==> src/rtl/hbridge_pkg.sv <==
// Shared definitions for the H-bridge PWM generator: controller states and
// the default counter width / minimum pulse length.
package hbridge_pkg;

    localparam int CNT_W_DEF     = 8;
    localparam int MIN_PULSE_DEF = 16;

    typedef enum logic [1:0] {
        IDLE  = 2'd0,
        RUN   = 2'd1,
        FAULT = 2'd2
    } hbState_t;

endpackage

==> src/rtl/hbridge_pwm_gen_sync2.sv <==
// Two-flop synchronizer for an asynchronous active-low level.
// It resets to the inactive (high) level.
module sync2 (
    input  logic clk,
    input  logic rst_n,
    input  logic d,
    output logic q
);

    logic meta;

    always_ff @(posedge clk or negedge rst_n) begin
        if (!rst_n) begin
            meta <= 1'b1;
            q    <= 1'b1;
        end else begin
            meta <= d;
            q    <= meta;
        end
    end

endmodule

==> src/rtl/hbridge_pwm_gen.sv <==
// H-bridge PWM generator: a free-running period counter, a shadowed and clamped
// duty word, and an IDLE/RUN/FAULT controller with a synchronized fault input.
module hbridge_pwm_gen
    import hbridge_pkg::*;
#(
    parameter int CNT_W     = CNT_W_DEF,
    parameter int MIN_PULSE = MIN_PULSE_DEF
) (
    input  logic             GCK1,
    input  logic             GSR1,
    input  logic             enable,
    input  logic             fault_n,
    input  logic             duty_valid,
    input  logic [CNT_W-1:0] duty,
    output logic             duty_ready,
    output logic             Hbridge_pwm,
    output logic             period_start,
    output logic             fault_latched
);

    localparam logic [CNT_W:0]   FULL_DUTY = {1'b1, {CNT_W{1'b0}}};
    localparam logic [CNT_W:0]   MIN_P     = (CNT_W + 1)'(MIN_PULSE);
    localparam logic [CNT_W:0]   HIGH_LIM  = FULL_DUTY - MIN_P;
    localparam logic [CNT_W-1:0] CNT_LAST  = {CNT_W{1'b1}};

    hbState_t         state;
    hbState_t         nextState;
    logic             faultSync;
    logic             rstDone;
    logic             stayRun;
    logic             copyShadow;
    logic             accept;
    logic [CNT_W-1:0] cnt_p0;
    logic [CNT_W-1:0] shadowDuty;
    logic             shadowFull;
    logic [CNT_W:0]   activeDuty;
    logic             pwm_p1;

    // Short requests become constant low and near-full requests constant high,
    // so no emitted phase is ever shorter than MIN_PULSE.
    function automatic logic [CNT_W:0] clampDuty(input logic [CNT_W-1:0] d);
        logic [CNT_W:0] dExt;
        dExt = {1'b0, d};
        if (dExt < MIN_P) begin
            return '0;
        end else if (dExt > HIGH_LIM) begin
            return FULL_DUTY;
        end else begin
            return dExt;
        end
    endfunction

    sync2 uFaultSync (
        .clk   (GCK1),
        .rst_n (GSR1),
        .d     (fault_n),
        .q     (faultSync)
    );

    // rstDone keeps the first edge after reset release from starting a run.
    always_ff @(posedge GCK1 or negedge GSR1) begin
        if (!GSR1) begin
            state   <= IDLE;
            rstDone <= 1'b0;
        end else begin
            state   <= nextState;
            rstDone <= 1'b1;
        end
    end

    always_comb begin
        nextState     = state;
        period_start  = 1'b0;
        fault_latched = 1'b0;
        case (state)
            IDLE: begin
                if (enable && rstDone) nextState = RUN;
            end
            RUN: begin
                period_start = (cnt_p0 == '0);
                if (!enable) nextState = IDLE;
            end
            FAULT: begin
                fault_latched = 1'b1;
                if (!enable) nextState = IDLE;
            end
            default: nextState = IDLE;
        endcase
        if (!faultSync) nextState = FAULT;
    end

    assign stayRun    = (state == RUN) && (nextState == RUN);
    assign copyShadow = ((state == RUN) && (cnt_p0 == CNT_LAST)) ||
                        ((state == IDLE) && (nextState == RUN));
    assign duty_ready = !shadowFull;
    assign accept     = duty_valid && duty_ready;

    // Stage p0: period counter, zero outside RUN
    always_ff @(posedge GCK1 or negedge GSR1) begin
        if (!GSR1) begin
            cnt_p0 <= '0;
        end else if (stayRun) begin
            cnt_p0 <= cnt_p0 + 1'b1;
        end else begin
            cnt_p0 <= '0;
        end
    end

    // A word accepted on a copy edge waits for the following copy.
    always_ff @(posedge GCK1 or negedge GSR1) begin
        if (!GSR1) begin
            shadowDuty <= '0;
            shadowFull <= 1'b0;
            activeDuty <= '0;
        end else begin
            if (accept) shadowDuty <= duty;
            if (accept) begin
                shadowFull <= 1'b1;
            end else if (copyShadow) begin
                shadowFull <= 1'b0;
            end
            if (copyShadow) activeDuty <= clampDuty(shadowDuty);
        end
    end

    // Stage p1: registered compare; forced low on any exit from RUN
    always_ff @(posedge GCK1 or negedge GSR1) begin
        if (!GSR1) begin
            pwm_p1 <= 1'b0;
        end else begin
            pwm_p1 <= stayRun && ({1'b0, cnt_p0} < activeDuty);
        end
    end

    assign Hbridge_pwm = pwm_p1;

endmodule
==> config.mk <==
export PLATFORM = asap7
export DESIGN_NAME = hbridge_pwm_gen
export DESIGN_NICKNAME = d
export VERILOG_FILES = /design/src/rtl/hbridge_pkg.sv /design/src/rtl/hbridge_pwm_gen_sync2.sv /design/src/rtl/hbridge_pwm_gen.sv
export SDC_FILE = /design/constraint.sdc
export NUM_CORES = 1
export LEC_CHECK = 0
export BUFFER_PORTS_ARGS = -buffer_cell BUFx2_ASAP7_75t_R
export CORE_MARGIN = 1
export CORE_UTILIZATION = 58
export CORNER = BC
export CTS_CLUSTER_SIZE = 30
export DETAILED_ROUTE_END_ITERATION = 8
export GPL_TIMING_DRIVEN = 0
export PLACE_DENSITY = 0.91
export SLEW_MARGIN = 20
export SYNTH_ARGS = -nofsm -noshare
export SYNTH_HDL_FRONTEND = slang
export SYNTH_SLANG_ARGS = --single-unit
==> constraint.sdc <==
# times in ps, capacitances in fF
create_clock -name GCK1 -period 215 [get_ports GCK1]
set_input_delay 0 -clock GCK1 [delete_from_list [all_inputs] [get_ports GCK1]]
set_output_delay 0 -clock GCK1 [all_outputs]
set_load 2 [all_outputs]
=== After elaboration in Yosys (flattened, before gate mapping) ===
Index checks and enable logic that the tools add are counted.

* Register bits: 32
* Bits of input ports: 13
* Word-level logic and storage cells: 40

* Add/subtract/negate cells: 1
* Order comparisons: 3
* Equal/unequal tests: 4
* Muxes and demuxes: 11
* Reduce and logical (&&, ||, !) cells: 12

{| class="wikitable"
|+ Operators with widths
! operator !! count
|-
| $mux 9 || 2
|-
| $lt 8x9->1 || 1
|-
| $add 8x1->8 const B || 1
|-
| $eq 8x8->1 const B || 1
|-
| $gt 8x8->1 const B || 1
|-
| $logic_not 8->1 || 1
|-
| $lt 8x5->1 const B || 1
|-
| $mux 8 || 1
|-
| $logic_and 1x1->1 || 6
|-
| $mux 2 || 3
|-
| $eq 2x1->1 const B || 2
|-
| $mux 1 || 4
|-
| $pmux 2 s2 || 1
|-
| $eq 2x2->1 const B || 1
|-
| $logic_not 2->1 || 1
|-
| $reduce_bool 2->1 || 1
|-
| $reduce_or 2->1 || 1
|-
| $logic_not 1->1 || 1
|-
| $logic_or 1x1->1 || 1
|}

=== Logic depth before layout (Yosys ltp) ===
Gate-level depths: netlist (run 1).

* Depth in word-level cells: 9
* Depth in mapped cells: 7
* Gate-level depth less buffers: 5

=== Hierarchy ===
Synthesis (run 1) repeated with hierarchy kept, for this count alone.

* Cells, all modules: 144
* Area, all modules: 22.861 µm²

{| class="wikitable"
|+ Modules (own cells, without submodules)
! module !! times used !! cells an instance !! area an instance (µm²)
|-
| hbridge_pwm_gen || 1 || 139 || 21.914
|-
| sync2 || 1 || 5 || 0.948
|}

=== Least setup slack after synthesis (run 1) ===
No wires, ideal clock.

* Path kind: register to register
* Start point: register cnt_p0[0]
* End point: register activeDuty[0]
* Library setup time: 14.7 ps
* Arrival: 182.9 ps
* Required time: 200.3 ps
* Path slack: 17.4 ps
* Cell stages (with the launch flop): 7
* Path buffers: 1
* Period minus slack after synthesis: 197.6 ps
* Path through: DFFASRHQNx1 > OR5x2 > NOR3x2 > AO22x2 > BUFx6f > AND3x1 > AO21x2

* Word-level cells in the longest chain between the ends: 3

{| class="wikitable"
|+ Ends and longest elaborated chain
! item !! line !! source
|-
| start: declaration || hbridge_pwm_gen.sv:33 || <nowiki>logic [CNT_W-1:0] cnt_p0;</nowiki>
|-
| start signal: assignment || hbridge_pwm_gen.sv:103 || <nowiki>cnt_p0 <= cnt_p0 + 1'b1;</nowiki>
|-
| $eq 8x8->1 || hbridge_pwm_gen.sv:93 || <nowiki>assign copyShadow = ((state == RUN) && (cnt_p0 == CNT_LAST)) ||</nowiki>
|-
| $logic_and 1x1->1 || hbridge_pwm_gen.sv:93 ||
|-
| $logic_or 1x1->1 || hbridge_pwm_gen.sv:93 ||
|-
| end signal: assignment || hbridge_pwm_gen.sv:122 || <nowiki>if (copyShadow) activeDuty <= clampDuty(shadowDuty);</nowiki>
|-
| end: declaration || hbridge_pwm_gen.sv:36 || <nowiki>logic [CNT_W:0] activeDuty;</nowiki>
|}

Every way passes these cells.
A chain may end at the register's enable or synchronous reset.

=== Worst setup path after layout (run 1) ===
* Start point: register cnt_p0[2]
* End point: register activeDuty[1]

Same word-level chain as after synthesis.

==> results of run 1 <==
-- area by class of cell --
| class | count | area, um^2 | area share |
|---|---|---|---|
| Tie cell | 33 | 1.44 | 0.0484 |
| Clock buffer | 7 | 0.671 | 0.0225 |
| Buffer | 4 | 0.379 | 0.0127 |
| Inverter | 16 | 0.700 | 0.0235 |
| Tap cell | 44 | 1.28 | 0.0430 |
| Multi-Input combinational cell | 88 | 9.17 | 0.308 |
| Sequential cell | 32 | 12.1 | 0.407 |
| Timing Repair Buffer | 55 | 4.04 | 0.135 |
-- per-layer routing --
metal / wire (um) / vias to the layer above / track usage / share of wire
M1: - / 636 / - / -
M2: 125 / 885 / 0.146 / 0.31
M3: 227 / 102 / 0.191 / 0.56
M4: 42 / 10 / 0.0350 / 0.10
M5: 5 / 0 / 0.0168 / 0.012
M6: 0 / 0 / 0 / 0
M7: 0 / - / 0 / 0
-- report_power, final --
group | total [W] | switching [W] | internal [W]
logic | 0.000253 | 0.000115 | 0.000138
registers | 0.000331 | 0.0000567 | 0.000274
clock network | 0.000140 | 0.0000717 | 0.0000684
-- Yosys cell counts, drive strengths merged --
master     count  area share
DFFASRHQN     32        0.54
INV           16       0.031
AND3          14       0.055
AO21          12       0.049
NAND2         12       0.047
AND4           6       0.027
OA21           6       0.027
OAI21          6       0.031
AND2           5       0.020
OR3            5       0.021
BUF            4       0.017
NOR2           4       0.016
OR2            3       0.013
AO222          2       0.016
AO22           2       0.012
OA22           2       0.013
XOR2           2       0.014
AOI22          1      0.0065
MAJ            1      0.0059
NOR3           1       0.013
OA211          1      0.0052
OR4            1      0.0046
OR5            1      0.0059
TIEHI          1      0.0020
XNOR2          1      0.0072
-- kinds of logic after synthesis --
logic type	synth area share
other	0.00195
adder cells (fa/ha/maj)	0.00585
buffers and inverters	0.0481
AO/OA/AOI/OAI	0.160
flip-flops	0.541
AND/OR/NAND/NOR	0.222
XOR/XNOR	0.0215
-- tightest hold or removal path: stages --
cell,delay [ps]
BUFx2,11
BUFx2,13
BUFx2,13
AO21x1,15
-- how the worst max path moves through the flow --
stage	end	slack, ps	from	cells past startpoint
floorplan	activeDuty[0]$_DFFE_PN0P_	17	cnt_p0[0]$_DFF_PN0_	6
global placement	activeDuty[2]$_DFFE_PN0P_	9	cnt_p0[2]$_DFF_PN0_	6
detailed placement	activeDuty[2]$_DFFE_PN0P_	8	cnt_p0[0]$_DFF_PN0_	6
CTS	activeDuty[2]$_DFFE_PN0P_	5	cnt_p0[0]$_DFF_PN0_	6
global route	activeDuty[2]$_DFFE_PN0P_	1	cnt_p0[2]$_DFF_PN0_	6
finish	activeDuty[1]$_DFFE_PN0P_	4	cnt_p0[2]$_DFF_PN0_	6
-- metrics by stage --
step	power, W	cells	setup slack (ps)	instance area [um^2]	hold slack (ps)
5_1_grt	0.000743	279	0.993	29.8	1.05
3_3_place_gp	0.000542	233	9.26	26.3	1.08
2_1_floorplan	0.000514	173	17.4	23.8	-25.8
3_5_place_dp	0.000548	233	7.56	26.3	1.23
6_report	0.000724	279	4.03	29.8	1.27
4_1_cts	0.000717	277	5.44	29.6	0.196
-- flip-flops by register name (all words and copies together), names as in the netlist --
| signal | cells |
|---|---|
| cnt_p0 | 8 |
| uFaultSync.meta | 1 |
| Hbridge_pwm | 1 |
| activeDuty | 9 |
| state | 2 |
| shadowDuty | 8 |
| rstDone | 1 |
| shadowFull | 1 |
| uFaultSync.q | 1 |
-- repair_timing --
item / 4_1_cts / 5_1_grt
hold endpoints to repair: 43 / 0
endpoints found under the setup margin: 0 / 1
hold buffers: 37 / 0
setup buffers: 0 / 2
==> out/qor.csv, run 1 <==
metric,value,unit
crit-reg2reg-capture,activeDuty[1]$_DFFE_PN0P_,
port_buffers,16,
core.rowCount,22,
drt-total-wl,402,um
cts_made_buffers,5,
rsz0062_at_grt,false,
ios,17,
cp_max_fo,10,
status,finished clean,
fin_nets,248,
n_antenna_cell,0,
insertion_delay,37,ps
setup_viol,0,
clockBufferDepth,2,
period_share,0.981,
cp_cell_sequence,OR5x2 > NOR3x2 > AO22x2 > BUFx6f > AND3x1 > AO21x2,
max_freq,4740,MHz
place_congestion,0.496,
hold_path_end,state[1]$_DFF_PN0_,
root_buffer,BUFx2,
p_leak,14.3,nW
synth_seq_area_share,0.541,
fin_tns_setup,0,ps
slew_headroom,0.702,
routedWlPerCell,1.44,um
worst_setup_path_end_kind,flip-flop,
regToRegStartpoint,cnt_p0[2]$_DFF_PN0_,
cts.sinks,32,
drt-initial-drc-count,48,
worst_pin_slew,95.3,ps
num_vias,1633,
ir_drop,7.40,mV
rrSetupSlack,4,ps
synthToLayoutAreaGrowth,33.0,%
gr-total-overflow,0,
drv_slew,0,
critical-path-top-delay-family,simple AND/OR/NAND/NOR gates,
slowest_stage,DFFASRHQNx1,
drtPass1Iterations,2,
layout_commonest_cell,BUFx2,
coreArea,36.6,um^2
grt_pass1_wl,686,um
start_util,0.613,
cts_tree,built,
power_density,24300,nW/um^2
crit_type,flip-flop to flip-flop,
postSynthCellCount,141,
final_util,0.815,
remaining_drc_errors,0,
finalHoldViolCount,0,
cp-start-kind,flip-flop,
grt_max_degree,31,
cts_max_level,2,
min_period,211,ps
die-area,67.5,um^2
fillerInstances,161,
clkTransAtPathRegs,21,ps
yosys_warnings,1,
fin_skew,2.71,ps
cp.arrival,237,ps
maxCapViolCount,0,
dpl.hpwl,263,um
slowest_delay,61,ps
dieHeight,8.22,um
min-delay-path-class,input port to flip-flop,
ys_ff_latch,32,
grt_pass1_vias,1596,
worst-path-buf-inv,1,
cp_data_required_time,241,ps
syn_area,22.4,um^2
synth.avg_cell_area,0.159,um^2
r2r_cells,6,
viasPerCell,5.85,
layout.cells.most_common_list,"61 x BUFx2, 33 x TIEHIx1, 32 x DFFASRHQNx1",
grt_use_total,0.0802,
synth.distinct_cells,31,
die_x,8.22,um
post_cts_resized,0,
worstHoldPathCells,4,
worstHoldStart,enable,
drive_gt1_frac,0.409,
ant_nets,0,
Power figures use the tool's default switching activity.
==> run 2: changes to the inputs <==
- CORE_UTILIZATION: 58 -> 60
- CTS_BUF_LIST: unset -> BUFx2_ASAP7_75t_R
- PLACE_DENSITY: 0.91 -> 0.93
==> out/qor.csv, run 2 (same netlist as run 1, synthesis figures left out) <==
metric,value,unit,change
status,finished clean,,unchanged
drt-total-wl,460,um,was 402 um
coreArea,35.9,um^2,was 36.6 um^2
ios,17,,unchanged
clkTransAtPathRegs,21,ps,about the same
cp.arrival,238,ps,was 237 ps
grt_use_total,0.0922,,was 0.0802
insertion_delay,38,ps,was 37 ps
drtPass1Iterations,3,,was 2
rrSetupSlack,5,ps,was 4 ps
setup.worst_path.start,cnt_p0[1]$_DFF_PN0_,,was cnt_p0[2]$_DFF_PN0_
post_cts_resized,0,,unchanged
largest_registers,"activeDuty x9, cnt_p0 x8, shadowDuty x8",,unchanged
whs,6.74,ps,was 1.27 ps
drive_gt1_frac,0.426,,was 0.409
viasPerCell,6.25,,was 5.85
pre_cts_ws,5.69,ps,was 7.56 ps
slew_headroom,0.692,,was 0.702
setup_viol,0,,unchanged
layout.cells.most_common_list,"66 x BUFx2, 33 x TIEHIx1, 32 x DFFASRHQNx1",,"was 61 x BUFx2, 33 x TIEHIx1, 32 x DFFASRHQNx1"
pwr-share-clk,0.164,,was 0.194
root_buffer,BUFx2,,unchanged
routedWlPerCell,1.61,um,was 1.44 um
p_total,0.000724,W,about the same
worstHoldStart,duty_valid,,was enable
finalHoldViolCount,0,,unchanged
port_buffers,16,,unchanged
layout_commonest_cell,BUFx2,,unchanged
internal_power,0.000466,W,was 0.000480 W
cp_data_required_time,242,ps,was 241 ps
crit_type,flip-flop to flip-flop,,unchanged
ir_drop,8.61,mV,was 7.40 mV
cp-start-kind,flip-flop,,unchanged
max_freq,4760,MHz,was 4740 MHz
largest_register_ff_count,9,,unchanged
gr-total-overflow,0,,unchanged
min-delay-path-class,input port to flip-flop,,unchanged
die_x,8.11,um,was 8.22 um
swShare,0.357,,was 0.337
grt_pass1_wl,748,um,was 686 um
cts.sinks,32,,unchanged
min_period,210,ps,was 211 ps
place_congestion,0.510,,was 0.496
start_util,0.624,,was 0.613
rsz0062_at_grt,false,,unchanged
setup_slack,4.78,ps,was 4.03 ps
pwr-share-comb,0.375,,was 0.349
fin_tns_setup,0,ps,unchanged
regMostFlops,activeDuty,,unchanged
worst_setup_path_end_kind,flip-flop,,unchanged
drt-initial-drc-count,33,,was 48
p_sw,0.000259,W,was 0.000244 W
n_antenna_cell,0,,unchanged
grt_pass1_vias,1637,,was 1596
dpl.hpwl,271,um,was 263 um
num_vias,1787,,was 1633
drv_slew,0,,unchanged
cts_max_level,2,,unchanged
dieHeight,8.11,um,was 8.22 um
fin_nets,254,,was 248
power_density,24000,nW/um^2,was 24300 nW/um^2
regToRegStartpoint,cnt_p0[1]$_DFF_PN0_,,was cnt_p0[2]$_DFF_PN0_
grt_max_degree,31,,unchanged
worst_pin_slew,98.6,ps,was 95.3 ps
maxCapViolCount,0,,unchanged
ant_nets,0,,unchanged
cts_made_buffers,5,,unchanged
clockBufferDepth,2,,unchanged
remaining_drc_errors,0,,unchanged
p_leak,14.6,nW,was 14.3 nW
period_share,0.978,,was 0.981
seqPwrFrac,0.462,,was 0.457
cts_tree,built,,unchanged
die-area,65.8,um^2,was 67.5 um^2
core.rowCount,22,,unchanged
fillerInstances,146,,was 161
synthToLayoutAreaGrowth,34.6,%,was 33.0%
cp_max_fo,10,,unchanged
fin_skew,2.51,ps,was 2.71 ps
-- run 2: per-stage QoR --
step / std cells / utilization / instance area, um^2
floorplan: 173 / - / 23.8
global placement: 233 / 0.731 / 26.3
detailed placement: 233 / 0.731 / 26.3
CTS: 282 / 0.830 / 29.8
global route: 286 / 0.840 / 30.2
finish: 286 / 0.840 / 30.2
-- run 2: cell type report --
type,instances,area [um^2],area share
flip-flops and latches,32,12.1,0.402
multi-input cells,88,9.17,0.304
repair buffers,61,4.51,0.149
tie cells,33,1.44,0.0478
well taps,44,1.28,0.0425
inverters,16,0.700,0.0232
clock buffers,7,0.510,0.0169
plain buffers,4,0.379,0.0126
clock inverters,1,0.0583,0.00193
-- run 2: repair_timing --
| item | CTS | global route |
|---|---|---|
| endpoints found under the setup margin | 0 | 3 |
| setup buffers | 0 | 4 |
| hold buffers | 41 | 0 |
| endpoints found under the hold margin | 43 | 0 |
-- run 2: worst max-delay path, stage by stage (launching register included) --
cell	delay [ps]
DFFASRHQNx1	59
OR5x2	52
NOR3x2	15
AO22x2	21
BUFx6f	18
AND3x1	20
AO21x2	13
-- run 2: power by group through the flow --
stage / clock (W) / sequential [W] / combinational [W]
finish: 0.000119 / 0.000334 / 0.000271
global placement: 0 / 0.000333 / 0.000209
CTS: 0.000118 / 0.000330 / 0.000260
floorplan: 0 / 0.000330 / 0.000184
global route: 0.000126 / 0.000337 / 0.000280
detailed placement: 0 / 0.000336 / 0.000214
-- run 2: path summary, 6_finish.rpt --
check | endpoint | cells after the start
hold reg to reg | uFaultSync.q$_DFF_PN1_ | 1
min in group asynchronous | uFaultSync.q$_DFF_PN1_ | 6
hold / removal | shadowDuty[5]$_DFFE_PN0P_ | 5
setup / recovery | activeDuty[0]$_DFFE_PN0P_ | 6
max in group asynchronous | cnt_p0[1]$_DFF_PN0_ | 6
setup reg to reg | activeDuty[0]$_DFFE_PN0P_ | 6
-- run 2: routing by layer --
layer	wire [um]	part of all wire	GRT usage
M2	142	0.31	0.179
M5	14	0.030	0.0406
M6	0	0	0
M7	0	0	0
M4	50	0.11	0.0350
M3	253	0.55	0.198
==> run 3: changes to the inputs <==
- BUFFER_PORTS_ARGS: -buffer_cell BUFx2_ASAP7_75t_R -> unset
- DONT_BUFFER_PORTS: unset -> 1
- PLACE_DENSITY: 0.93 -> 0.89
==> out/qor.csv, run 3 (same netlist as run 1, synthesis figures left out) <==
metric,value,unit,change
status,finished clean,,unchanged
cp.arrival,236,ps,was 238 ps
min-delay-path-class,input port to flip-flop,,unchanged
n_antenna_cell,0,,unchanged
wl_m2,127,um,was 142 um
drtPass1Iterations,3,,unchanged
drt-initial-drc-count,24,,was 33
final_util,0.820,,was 0.840
drive_gt1_frac,0.401,,was 0.426
placed_cell_area,25.1,um^2,was 26.3 um^2
grt_pass1_wl,684,um,was 748 um
regMostFlops,activeDuty,,unchanged
cp_max_fo,10,,unchanged
grt_max_degree,31,,unchanged
synthToLayoutAreaGrowth,31.3,%,was 34.6%
slew_headroom,0.692,,about the same
cp-start-kind,flip-flop,,unchanged
cp_cell_sequence,OR5x2 > NOR3x2 > AO22x2 > BUFx6f > AND3x1 > AO21x2,,unchanged
fillerInstances,159,,was 146
finalHoldViolCount,0,,unchanged
setup_viol,0,,unchanged
rsz0062_at_grt,false,,unchanged
die-area,65.8,um^2,unchanged
die_x,8.11,um,unchanged
critical-path-top-delay-family,simple AND/OR/NAND/NOR gates,,unchanged
regToRegStartpoint,cnt_p0[1]$_DFF_PN0_,,unchanged
core.rowCount,22,,unchanged
pre_cts_ws,6.21,ps,was 5.69 ps
largest_register_ff_count,9,,unchanged
maxCapViolCount,0,,unchanged
period_share,0.971,,was 0.978
root_buffer,BUFx2,,unchanged
p_leak,14.2,nW,was 14.6 nW
remaining_drc_errors,0,,unchanged
cts_made_buffers,5,,unchanged
clockBufferDepth,2,,unchanged
ios,17,,unchanged
cp_data_required_time,242,ps,about the same
post_cts_resized,0,,unchanged
grt_use_total,0.0820,,was 0.0922
setup_slack,6.16,ps,was 4.78 ps
grt_pass1_vias,1621,,was 1637
post-place-cells,217,,was 233
pwr-share-clk,0.166,,was 0.164
min_period,209,ps,was 210 ps
fin_cells,276,,was 286
p_sw,0.000255,W,was 0.000259 W
max_freq,4790,MHz,was 4760 MHz
crit_type,flip-flop to flip-flop,,unchanged
worst-path-buf-inv,1,,unchanged
place_congestion,0.521,,was 0.510
viasPerCell,5.98,,was 6.25
rrSetupSlack,6,ps,was 5 ps
dpl.hpwl,258,um,was 271 um
layout_commonest_cell,BUFx2,,unchanged
gr-total-overflow,0,,unchanged
hold_path_end,shadowDuty[3]$_DFFE_PN0P_,,was shadowDuty[5]$_DFFE_PN0P_
design_area,29.5,um^2,was 30.2 um^2
wl_m4,45,um,was 50 um
ir_drop,7.78,mV,was 8.61 mV
cts_max_level,2,,unchanged
worst_setup_path_end_kind,flip-flop,,unchanged
clkTransAtPathRegs,24,ps,was 21 ps
ant_nets,0,,unchanged
routed-wl-m3,236,um,was 253 um
dieHeight,8.11,um,unchanged
drt-total-wl,417,um,was 460 um
insertion_delay,38,ps,about the same
largest_registers,"activeDuty x9, cnt_p0 x8, shadowDuty x8",,unchanged
fin_nets,244,,was 254
worstHoldStart,duty[3],,was duty_valid
slowest_stage,DFFASRHQNx1,,unchanged
slowest_delay,60,ps,was 59 ps
worst_pin_slew,98.6,ps,about the same
cts_tree,built,,unchanged
swShare,0.361,,was 0.357
fin_tns_setup,0,ps,unchanged
pwr-share-comb,0.364,,was 0.375
worstHoldPathCells,5,,unchanged
fin_skew,3.30,ps,was 2.51 ps
power_density,24000,nW/um^2,about the same
layout.cells.most_common_list,"53 x BUFx2, 33 x TIEHIx1, 32 x DFFASRHQNx1",,"was 66 x BUFx2, 33 x TIEHIx1, 32 x DFFASRHQNx1"
port_buffers,0,,was 16
internal_power,0.000452,W,was 0.000466 W
routedWlPerCell,1.51,um,was 1.61 um
crit-reg2reg-capture,activeDuty[2]$_DFFE_PN0P_,,was activeDuty[0]$_DFFE_PN0P_
cts.sinks,32,,unchanged
num_vias,1650,,was 1787
seqPwrFrac,0.471,,was 0.462
coreArea,35.9,um^2,unchanged
start_util,0.624,,unchanged
drv_slew,0,,unchanged
r2r_cells,6,,unchanged
[run 3: what timing repair did]
item | CTS | global route
setup endpoints to repair | 0 | 3
setup buffers | 0 | 5
hold endpoints to repair | 53 | 0
hold buffers | 46 | 0
[run 3: worst min-delay path: stages]
cell    delay, ps
BUFx2          11
AND3x1         11
BUFx2          12
AO21x1         12
BUFx2          13
[run 3: layout make-up]
class | count | area (um^2) | share of cell area
flip-flops and latches | 32 | 12.1 | 0.412
plain buffers | 4 | 0.379 | 0.0129
clock buffers | 5 | 0.365 | 0.0124
tie cells | 33 | 1.44 | 0.0490
repair buffers | 51 | 3.79 | 0.129
well taps | 44 | 1.28 | 0.0436
inverters | 16 | 0.700 | 0.0238
clock inverters | 3 | 0.190 | 0.00644
multi-input cells | 88 | 9.17 | 0.311
[run 3: per-stage QoR]
stage	power, W	hold slack (ps)
6_report	0.000707	6.18
5_1_grt	0.000727	4.93
4_1_cts	0.000698	5.42
3_5_place_dp	0.000535	-18.5
3_3_place_gp	0.000528	-16.3
2_1_floorplan	0.000514	-25.8
[run 3: power groups by stage]
stage	Combinational [W]	Clock, W	Sequential (W)
after global routing	0.000268	0.000122	0.000336
after detailed placement	0.000197	0	0.000338
after global placement	0.000193	0	0.000335
final	0.000257	0.000117	0.000333
after CTS	0.000251	0.000116	0.000332
after floorplan	0.000184	0	0.000330
[run 3: how the worst max path moves through the flow]
stage | startpoint | to | slack (ps) | cells past startpoint
2_1_floorplan | cnt_p0[0]$_DFF_PN0_ | activeDuty[0]$_DFFE_PN0P_ | 17 | 6
3_3_place_gp | cnt_p0[2]$_DFF_PN0_ | activeDuty[2]$_DFFE_PN0P_ | 9 | 6
3_5_place_dp | cnt_p0[2]$_DFF_PN0_ | activeDuty[2]$_DFFE_PN0P_ | 6 | 6
4_1_cts | cnt_p0[2]$_DFF_PN0_ | activeDuty[2]$_DFFE_PN0P_ | 4 | 6
5_1_grt | cnt_p0[1]$_DFF_PN0_ | activeDuty[2]$_DFFE_PN0P_ | 1 | 6
6_report | cnt_p0[1]$_DFF_PN0_ | activeDuty[2]$_DFFE_PN0P_ | 6 | 6
[run 3: layer usage]
metal,part of all wire,global-route usage,up-vias
M1,-,-,629
M2,0.30,0.152,903
M3,0.57,0.187,108
M4,0.11,0.0362,10
M5,0.017,0.0236,0
M6,0,0,0
M7,0,0,-
